==> src/rtl/datapath_sequencer.sv <==
// datapath_sequencer: multi-cycle controller that turns one decoded command into
// the read / execute / writeback control sequence for the 16-bit, 8-register datapath.
module datapath_sequencer #(
  parameter int DATA_W = 16,
  parameter int IMM_W = 8,
  parameter int RN_W = 3
) (
  input  logic              clk,
  input  logic              resetn,
  input  logic              cmd_valid,
  output logic              cmd_ready,
  input  logic [2:0]        cmd_op,
  input  logic [1:0]        cmd_alu,
  input  logic [1:0]        cmd_shift,
  input  logic [RN_W-1:0]   cmd_rd,
  input  logic [RN_W-1:0]   cmd_rn,
  input  logic [RN_W-1:0]   cmd_rm,
  input  logic [IMM_W-1:0]  cmd_imm,
  input  logic              stall,
  output logic [RN_W-1:0]   readnum,
  output logic [RN_W-1:0]   writenum,
  output logic              loada,
  output logic              loadb,
  output logic              loadc,
  output logic              loads,
  output logic              asel,
  output logic              bsel,
  output logic              write,
  output logic              vsel,
  output logic [1:0]        shift,
  output logic [1:0]        ALUop,
  output logic [DATA_W-1:0] datapath_in,
  output logic              busy,
  output logic              done,
  output logic              err
);
  localparam logic [2:0] OP_NOP = 3'd0, OP_MOVI = 3'd1, OP_MOVR = 3'd2, OP_ALU = 3'd3, OP_CMP = 3'd4;
  typedef enum logic [2:0] {IDLE, RD_A, RD_B, EXEC, WB} state_t;
  state_t state;
  logic [2:0] op;
  logic [1:0] alu, sh;
  logic [RN_W-1:0] rd, rn, rm;
  logic [IMM_W-1:0] imm;
  logic accept, run, is_cmp;
  assign cmd_ready = state == IDLE && !stall;
  assign accept = cmd_valid && cmd_ready;
  assign run = !stall;
  assign is_cmp = op == OP_CMP;
  always_ff @(posedge clk) begin
    if (!resetn) begin
      state <= IDLE;
      {op, alu, sh, rd, rn, rm, imm} <= '0;
      done <= 1'b0;
      err <= 1'b0;
    end else begin
      done <= 1'b0;
      err <= 1'b0;
      if (accept) begin
        {op, alu, sh, rd, rn, rm, imm} <= {cmd_op, cmd_alu, cmd_shift, cmd_rd, cmd_rn, cmd_rm, cmd_imm};
        state <= cmd_op == OP_MOVI ? WB : cmd_op == OP_MOVR ? RD_B :
                 (cmd_op == OP_ALU || cmd_op == OP_CMP) ? RD_A : IDLE;
        done <= cmd_op == OP_NOP || cmd_op > OP_CMP;
        err <= cmd_op > OP_CMP;
      end else if (run && state != IDLE) begin
        state <= state == RD_A ? RD_B : state == RD_B ? EXEC :
                 (state == EXEC && !is_cmp) ? WB : IDLE;
        done <= state == WB || (state == EXEC && is_cmp);
      end
    end
  end
  // selects follow the held state during a stall; only the enables are gated
  assign readnum = state == RD_A ? rn : state == RD_B ? rm : '0;
  assign loada = state == RD_A && run;
  assign loadb = state == RD_B && run;
  assign shift = state == EXEC ? sh : 2'b00;
  assign asel = state == EXEC && op == OP_MOVR;
  assign bsel = 1'b0;
  assign ALUop = state != EXEC ? 2'b00 : is_cmp ? 2'b01 : op == OP_ALU ? alu : 2'b00;
  assign loadc = state == EXEC && !is_cmp && run;
  assign loads = state == EXEC && is_cmp && run;
  assign writenum = state == WB ? rd : '0;
  assign write = state == WB && run;
  assign vsel = state == WB && op == OP_MOVI;
  assign datapath_in = {{(DATA_W-IMM_W){imm[IMM_W-1]}}, imm};
  assign busy = state != IDLE;
endmodule

==> config.mk <==
export PLATFORM = ihp-sg13g2
export DESIGN_NAME = datapath_sequencer
export DESIGN_NICKNAME = d
export VERILOG_FILES = /design/src/rtl/datapath_sequencer.sv
export SDC_FILE = /design/constraint.sdc
export NUM_CORES = 1
export LEC_CHECK = 0
export ABC_CLOCK_PERIOD_IN_PS = 1100
export BUFFER_PORTS_ARGS = -buffer_cell sg13g2_buf_2
export CORE_ASPECT_RATIO = 2
export CORE_UTILIZATION = 35
export DETAILED_ROUTE_END_ITERATION = 10
export PLACE_DENSITY = 0.59
export SLEW_MARGIN = 20
export SYNTH_ARGS = -nofsm -noshare
export SYNTH_HDL_FRONTEND = slang
export SYNTH_SLANG_ARGS = --single-unit
==> constraint.sdc <==
create_clock -name clk -period 1.1 [get_ports clk]
set_input_delay 0.055 -clock clk [delete_from_list [all_inputs] [get_ports clk]]
set_output_delay 0.055 -clock clk [all_outputs]
set_load 0.01 [all_outputs]
==> results of run 1 <==
[worst max-delay path, cell delays in order (launching register included)]
cell	delay, ns
dfrbpq_2	0.23
nor4_2	0.17
buf_1	0.12
nand2_2	0.11
buf_1	0.11
nor3_2	0.09
a21o_1	0.09
[registers in the layout, summed over array words and instances, names as in the netlist]
register	count
rm	3
err	1
rd	3
imm	8
state	3
sh	2
rn	3
op	3
done	1
alu	2
[power by group through the flow]
stage / clock [mW] / sequential (mW) / combinational (mW)
after floorplan: 0 / 1.53 / 0.169
after global placement: 0 / 1.54 / 0.303
after detailed placement: 0 / 1.54 / 0.301
after CTS: 0.592 / 1.52 / 0.323
after global routing: 0.634 / 1.53 / 0.408
final: 0.563 / 1.53 / 0.369
[logic make-up (layout without fill, tap and decap cells)]
logic type,count (synthesis),in the layout,synth area share
AOI/OAI and AO/OA,43,43,0.144
xor gates and xnor gates,1,1,0.00507
buffers and inverters,27,125,0.0684
DFF,29,29,0.496
other,2,30,0.00507
and+or+nand+nor,92,92,0.281
[area by class of cell]
cell class	count	area share
clock buffers	9	0.0313
clock inverters	3	0.00391
inverters	6	0.00826
multi-input cells	136	0.306
flip-flops and latches	29	0.342
tie cells	30	0.0522
repair buffers	107	0.256
[metal layers]
layer / wire length, um / up-vias / track usage / share of wire
Metal1: - / 907 / - / -
Metal2: 4590 / 730 / 0.193 / 0.63
Metal3: 2450 / 39 / 0.0815 / 0.34
Metal4: 239 / 0 / 0.00210 / 0.033
Metal5: 0 / - / 0 / 0
[synth_stat cells, drive strengths merged (2+ instances only)]
| master | instances | area share |
|---|---|---|
| and2 | 8 | 0.025 |
| dfrbpq | 29 | 0.50 |
| o21ai | 4 | 0.013 |
| nor2 | 12 | 0.030 |
| buf | 21 | 0.057 |
| nor4 | 3 | 0.015 |
| nand2 | 28 | 0.072 |
| nor3 | 5 | 0.016 |
| a22oi | 5 | 0.019 |
| inv | 6 | 0.011 |
| a21o | 2 | 0.0089 |
| nor2b | 4 | 0.013 |
| nand3 | 25 | 0.079 |
| a21oi | 31 | 0.098 |
| nand3b | 3 | 0.013 |
[timing repair]
item / 4_1_cts / 5_1_grt
setup endpoints to repair: 10 / 34
endpoints found under the hold margin: 4 / 8
setup buffers: 3 / 6
pin swaps: 2 / 4
hold buffers: 4 / 8
gates resized for setup: 9 / 18
[final timing paths]
path                                       startpoint                 end  slack (ns)
worst max register to register  state[1]$_SDFFE_PN0P_     done$_SDFF_PN0_        0.07
worst max-delay path            state[1]$_SDFFE_PN0P_     done$_SDFF_PN0_        0.07
worst min register to register     sh[1]$_SDFFE_PN0P_  sh[1]$_SDFFE_PN0P_        0.30
worst min-delay path                        cmd_rm[2]  rm[2]$_SDFFE_PN0P_        0.01
[per-stage QoR]
| step | cells | power [mW] |
|---|---|---|
| 6_report | 320 | 2.46 |
| 3_3_place_gp | 288 | 1.84 |
| 3_5_place_dp | 288 | 1.84 |
| 5_1_grt | 320 | 2.57 |
| 2_1_floorplan | 222 | 1.70 |
| 4_1_cts | 307 | 2.44 |
==> flow_summary.json, run 1 <==
{
  "status": "complete, no violations",
  "clk_latency_ns": 0.22,
  "setup_slack_ns": 0.0704,
  "slew_headroom": 0.931,
  "row_count": 33,
  "fin_crit_sh": 0.936,
  "critPathMaxFanout": 7,
  "yosysWarnings": 1,
  "crit_required_ns": 1.20,
  "netlist-cell-type-count": 27,
  "syn_area_um2": 2860,
  "setup_viol": 0,
  "place_area_um2": 3660,
  "final.setup.tns_ns": 0,
  "grt_max_degree": 9,
  "clk_pin_slew_ns": 0.04,
  "timing.final.max_slew_violations": 0,
  "hold_violations": 0,
  "root_buffer": "buf_4",
  "final_util": 0.528,
  "taps": 0,
  "core_area_um2": 7900,
  "clkPwrFrac": 0.229,
  "drive_above_1_share": 0.319,
  "grt_overflow": 0,
  "max-vdd-ir-drop_mv": 8.93,
  "start_kind": "flop",
  "rr_worst_depth": 6,
  "hold_class": "in2reg",
  "tritoncts": "built",
  "clock-sinks": 29,
  "final_common_cell": "buf_2",
  "fmax_ghz": 0.971,
  "crit_arrival_ns": 1.13,
  "die_h_um": 163,
  "vias_per_cell": 5.24,
  "period_minus_slack_ns": 1.03,
  "initial_core_util": 0.362,
  "endpoint_kind": "flop",
  "grt_first_pass_wirelength_um": 10900,
  "antenna_left": 0,
  "die_w_um": 99.0,
  "seq_area_um2": 1430,
  "seqPwrFrac": 0.621,
  "p_leak_nw": 247,
  "drc": 0,
  "seq_area_frac_synth": 0.496,
  "routed_wl_um": 7280,
  "netSwitchingPower_mw": 0.475,
  "comb_power_share": 0.150,
  "worst_pin_slew_ns": 0.174,
  "wl_per_cell_um": 22.7,
  "io-pin-count": 66,
  "antenna_cells": 0,
  "whs_ns": 0.0107,
  "fillerInstances": 505,
  "drt_pass1_iterations": 4,
  "via_count": 1676,
  "gp_congestion": 0.482,
  "powerDensity_nw_per_um2": 589,
  "multiInputGateArea_um2": 1280,
  "avgSynthCellArea_um2": 14.8,
  "p_int_mw": 1.98,
  "final_cell_area_um2": 4170,
  "synth_ff_type": "dfrbpq_1",
  "dp_hpwl_um": 5820,
  "grt_pass1_vias": 1658,
  "max-cap-violations": 0,
  "syn_to_final_growth_pct": 45.7,
  "syn_inst": 194,
  "clock_path_buffers": 2,
  "grt_usage": 0.0660,
  "antenna_found_initial": 0,
  "die-area_um2": 16100,
  "cts_buffers": 9,
  "criticalPathCategory": "reg2reg",
  "skew_ns": 0.00275,
  "first_iter_violations": 107,
  "final_nets": 347,
  "p_sw_frac": 0.193,
  "io_buffers": 64,
  "holdPathStages": 3,
  "pre_cts_slack_ns": 0.0615,
  "rsz0062_at_grt": "yes",
  "ys_ff_latch": 29,
  "drv_fanout": 0,
  "final_cell_mix": "buf_2 (72), a21oi_1 (31), tiehi (29)",
  "htree_levels": 3
}
Note: power is estimated with default switching activity, not from simulation.
==> inputs of run 2 (changes only) <==
==> constraint.sdc (replaced) <==
create_clock -name clk -period 1.1 [get_ports clk]
set_input_delay 0.11 -clock clk [delete_from_list [all_inputs] [get_ports clk]]
set_output_delay 0.11 -clock clk [all_outputs]
set_load 0.01 [all_outputs]
==> run 2 against run 1 <==
Critical path depth down 1. Total power down 0.57%. Non-clock buffer count down 14. Cell count down 4.4%. Via count down 6.1%. Setup slack worse by 0.051 ns. Routed wire length down 1.2%. Combinational power down 6.0%. Critical endpoint is now shift[1].
==> flow_summary.json, run 2 (same netlist as run 1, synthesis figures left out) <==
{
  "crit_arrival_ns": 0.97,
  "die-area_um2": 16100,
  "skew_ns": 0.00213,
  "routed_wl_um": 7190,
  "crit_path_frequent_cell": "buf_2",
  "grt_usage": 0.0652,
  "grt_pass1_vias": 1577,
  "gp_congestion": 0.477,
  "cts_buffers": 9,
  "p_sw_frac": 0.195,
  "slew_headroom": 0.918,
  "instances_no_fill": 306,
  "core_area_um2": 7900,
  "clkPwrFrac": 0.232,
  "initial_core_util": 0.362,
  "critPathMaxFanout": 6,
  "final_common_cell": "buf_2",
  "route.metal4.wl_um": 180,
  "clk_latency_ns": 0.22,
  "drive_above_1_share": 0.333,
  "powerDensity_nw_per_um2": 613,
  "antenna_cells": 0,
  "cts-hold-fix-buffers": 0,
  "place_area_um2": 3700,
  "rsz0062_at_grt": "yes",
  "taps": 0,
  "clock_path_buffers": 2,
  "timing.final.max_slew_violations": 0,
  "top_layer": "Metal4",
  "wl_metal2_um": 4640,
  "p_int_mw": 1.97,
  "r2r_slack_ns": 0.06,
  "status": "complete, no violations",
  "worst_pin_slew_ns": 0.206,
  "final_cell_mix": "buf_2 (72), a21oi_1 (31), tiehi (29)",
  "setup_viol": 0,
  "wl_per_cell_um": 23.5,
  "grt_overflow": 0,
  "drv_fanout": 0,
  "fmax_ghz": 0.926,
  "fin_crit_sh": 0.982,
  "clock-sinks": 29,
  "seqPwrFrac": 0.626,
  "syn_to_final_growth_pct": 39.3,
  "start_kind": "flop",
  "max-vdd-ir-drop_mv": 6.09,
  "die_h_um": 163,
  "dp_hpwl_um": 5710,
  "final_cell_area_um2": 3990,
  "endpoint_kind": "primary output",
  "crit_required_ns": 0.99,
  "drt_pass1_iterations": 4,
  "row_count": 33,
  "netSwitchingPower_mw": 0.477,
  "die_w_um": 99.0,
  "grt_max_degree": 9,
  "comb_power_share": 0.142,
  "hold_class": "in2reg",
  "io-pin-count": 66,
  "io_buffers": 64,
  "slowest_stage": "dfrbpq_2",
  "max-cap-violations": 0,
  "period_minus_slack_ns": 1.08,
  "path_cells": "inv_1 -> nor3_2 -> buf_2 -> and2_1 -> buf_2",
  "placed_cells": 289,
  "dr_wl_metal3_um": 2370,
  "total_power_mw": 2.44,
  "tritoncts": "built",
  "htree_levels": 3,
  "root_buffer": "buf_4",
  "drc": 0,
  "grt_first_pass_wirelength_um": 10700,
  "vias_per_cell": 5.14,
  "first_iter_violations": 120,
  "crit_path_max_incr_delay_ns": 0.23,
  "final_nets": 333,
  "largest_register_ffs": 8,
  "antenna_left": 0,
  "antenna_found_initial": 0,
  "via_count": 1573,
  "clk_pin_slew_ns": 0.04,
  "hold_violations": 0,
  "criticalPathCategory": "reg2out",
  "p_leak_nw": 257
}
-- run 2: changes by cell type in the layout (fill, tap and decap cells not counted), sizes merged --
cell / before / now
buf: 104 / 102
dlygate4sd3: 12 / 0
-- run 2: critical path, delay by kind of cell (launching register included) --
kind | cells | cell delay, ns
simple gates | 2 | 0.24
buf+inv | 3 | 0.28
flops | 1 | 0.23
-- run 2: layout make-up --
cell class | instances | area [um^2]
clock buffers | 9 | 131
flip-flops and latches | 29 | 1430
fillers | 510 | 3920
repair buffers | 93 | 893
inverters | 6 | 34.5
tie cells | 30 | 218
multi-input cells | 136 | 1270
clock inverters | 3 | 16.3
-- run 2: what timing repair did --
item                                    4_1_cts  5_1_grt
endpoints found under the hold margin         0        0
endpoints found under the setup margin       22       20
resized for setup                            12       12
pin swaps                                     1        8
setup buffers                                 2        3
-- run 2: power by group through the flow --
stage          Clock (mW)  Combinational, mW  Sequential [mW]
5_1_grt             0.629              0.387             1.53
3_5_place_dp            0              0.309             1.54
2_1_floorplan           0              0.169             1.53
3_3_place_gp            0              0.309             1.54
6_report            0.568              0.347             1.53
4_1_cts             0.574              0.321             1.53
-- run 2: per-layer routing --
layer	track usage	vias up
Metal5	0	-
Metal4	0.00270	0
Metal3	0.0754	29
Metal2	0.197	675
Metal1	-	869
-- run 2: path summary, 6_finish.rpt --
kind,startpoint,endpoint,depth (start not counted)
worst min-delay path,cmd_imm[2],imm[2]$_SDFFE_PN0P_,3
worst min register to register,alu[1]$_SDFFE_PN0P_,alu[1]$_SDFFE_PN0P_,2
worst max register to register,state[0]$_SDFFE_PN0P_,rd[2]$_SDFFE_PN0P_,5
worst max-delay path,state[0]$_SDFFE_PN0P_,shift[1],5
-- run 2: per-stage QoR --
stage	hold WS (ns)	worst slack (ns)	util	TNS, ns
after floorplan	0.194	0.0630	-	0
after global placement	0.285	0.0276	0.468	0
after detailed placement	0.288	-0.0219	0.468	-0.0246
after CTS	0.0574	0.00190	0.493	0
after global routing	0.0424	-0.0465	0.505	-0.213
final	0.0593	0.0195	0.505	0
==> inputs of run 3 (changes only) <==
--- a/config.mk
+++ b/config.mk
@@ -7,11 +7,10 @@
 export LEC_CHECK = 0
 export ABC_CLOCK_PERIOD_IN_PS = 1100
 export BUFFER_PORTS_ARGS = -buffer_cell sg13g2_buf_2
-export CORE_ASPECT_RATIO = 2
-export CORE_UTILIZATION = 35
+export CORE_UTILIZATION = 50
 export DETAILED_ROUTE_END_ITERATION = 10
-export PLACE_DENSITY = 0.59
-export SLEW_MARGIN = 20
+export PLACE_DENSITY = 0.8
+export SLEW_MARGIN = 25
 export SYNTH_ARGS = -nofsm -noshare
 export SYNTH_HDL_FRONTEND = slang
 export SYNTH_SLANG_ARGS = --single-unit
==> run 3 against run 2 <==
Total power about the same. First-iteration DRC count rose by 37%. Die area is 24% lower. Highest routed layer unchanged. Cell count increased by 3.3%. Via count grew 8.6%. Sequential power is essentially flat. Critical path depth unchanged. Setup slack better by 0.011 ns.
==> flow_summary.json, run 3 (same netlist as run 1, synthesis figures left out) <==
{
  "status": "complete, no violations",
  "reg2reg_to": "op[1]$_SDFFE_PN0P_",
  "endpoint_kind": "primary output",
  "final_common_cell": "buf_2",
  "grt_usage": 0.0775,
  "io_buffers": 64,
  "crit_arrival_ns": 0.96,
  "p_leak_nw": 105,
  "drive_above_1_share": 0.326,
  "antenna_cells": 0,
  "hold_class": "in2reg",
  "grt_first_pass_wirelength_um": 10300,
  "multiInputGateArea_um2": 1280,
  "rsz0062_at_grt": "yes",
  "htree_levels": 3,
  "startpoint": "state[1]$_SDFFE_PN0P_",
  "die_w_um": 111,
  "row_count": 19,
  "root_buffer": "buf_4",
  "grt_max_degree": 9,
  "die-area_um2": 12200,
  "crit_required_ns": 0.99,
  "setup_slack_ns": 0.0301,
  "clk_pin_slew_ns": 0.04,
  "start_kind": "flop",
  "grt_pass1_vias": 1664,
  "setup_viol": 0,
  "dr_wl_metal3_um": 2890,
  "wl_metal2_um": 3780,
  "fmax_ghz": 0.935,
  "final_nets": 343,
  "vias_per_cell": 5.41,
  "routed_wl_um": 6850,
  "wl_per_cell_um": 21.7,
  "seq_area_um2": 1430,
  "tritoncts": "built",
  "initial_core_util": 0.529,
  "taps": 0,
  "core_area_um2": 5410,
  "clock_path_buffers": 2,
  "criticalPathCategory": "reg2out",
  "clock-sinks": 29,
  "drv_fanout": 0,
  "worst_pin_slew_ns": 0.176,
  "gp_congestion": 0.503,
  "antenna_found_initial": 0,
  "io-pin-count": 66,
  "cts_buffers": 9,
  "clk_latency_ns": 0.22,
  "powerDensity_nw_per_um2": 605,
  "first_iter_violations": 164,
  "setup.worst_path.end": "vsel",
  "drc": 0,
  "skew_ns": 0.00361,
  "r2r_slack_ns": 0.05,
  "rr_worst_depth": 6,
  "largest_register_ffs": 8,
  "period_minus_slack_ns": 1.07,
  "route.metal4.wl_um": 178,
  "r2r_start": "state[1]$_SDFFE_PN0P_",
  "syn_to_final_growth_pct": 41.2,
  "critPathMaxFanout": 5,
  "final_util": 0.747,
  "slew_headroom": 0.930,
  "final_cell_mix": "buf_2 (73), a21oi_1 (31), tiehi (29)",
  "dp_hpwl_um": 5320,
  "pre_cts_slack_ns": 0.00482,
  "timing.final.max_slew_violations": 0,
  "fillerInstances": 266,
  "fin_crit_sh": 0.973,
  "grt_overflow": 0,
  "max-vdd-ir-drop_mv": 7.20,
  "die_h_um": 111,
  "drt_pass1_iterations": 4,
  "hold_violations": 0,
  "via_count": 1709,
  "antenna_left": 0,
  "max-cap-violations": 0
}
[run 3: where the power goes]
part	total [mW]	internal (mW)	switching, mW
logic	0.349	0.156	0.192
clock network	0.573	0.307	0.267
registers	1.52	1.50	0.0238
total	2.45	1.96	0.483
[run 3: worst min path at each step]
stage          slack, ns          from                  to  cells past startpoint
3_3_place_gp        0.28  cmd_shift[1]  sh[1]$_SDFFE_PN0P_                      3
2_1_floorplan       0.19     cmd_op[2]      err$_SDFF_PN0_                      2
4_1_cts             0.05     cmd_rn[1]  rn[1]$_SDFFE_PN0P_                      3
3_5_place_dp        0.29  cmd_shift[1]  sh[1]$_SDFFE_PN0P_                      3
6_report            0.06  cmd_shift[1]  sh[1]$_SDFFE_PN0P_                      3
5_1_grt             0.04     cmd_rn[1]  rn[1]$_SDFFE_PN0P_                      3
[run 3: through the flow]
| stage | hold WS (ns) | setup TNS (ns) | cell area (um^2) | cells | power [mW] |
|---|---|---|---|---|---|
| 5_1_grt | 0.0371 | -0.137 | 4040 | 316 | 2.54 |
| 6_report | 0.0600 | 0 | 4040 | 316 | 2.45 |
| 3_3_place_gp | 0.282 | 0 | 3690 | 289 | 1.83 |
| 3_5_place_dp | 0.287 | 0 | 3690 | 289 | 1.84 |
| 4_1_cts | 0.0504 | 0 | 3920 | 307 | 2.43 |
| 2_1_floorplan | 0.194 | 0 | 3070 | 222 | 1.70 |
[run 3: repair_timing]
action / CTS / global route
cloned: 0 / 0
pin swaps: 3 / 2
resized for setup: 13 / 11
hold buffers: 0 / 0
setup endpoints to repair: 16 / 29
setup buffers: 6 / 9
[run 3: layout make-up]
class | instances | share of cell area
sequential | 29 | 0.353
multi-input combinational | 136 | 0.317
timing repair buffer | 103 | 0.231
tie | 30 | 0.0539
clock buffer | 9 | 0.0323
inverter | 6 | 0.00943
clock inverter | 3 | 0.00404
[run 3: metal layers]
layer / global-route usage / share of wire / vias to the layer above
Metal4: 0.00236 / 0.026 / 0
Metal3: 0.121 / 0.42 / 33
Metal1: - / - / 896
Metal2: 0.197 / 0.55 / 780
Metal5: 0 / 0 / -
[run 3: critical path, cell delays in order (launching register included)]
cell,delay (ns)
dfrbpq_2,0.21
buf_2,0.10
nor2_2,0.06
and2_2,0.15
and3_1,0.14
buf_2,0.09
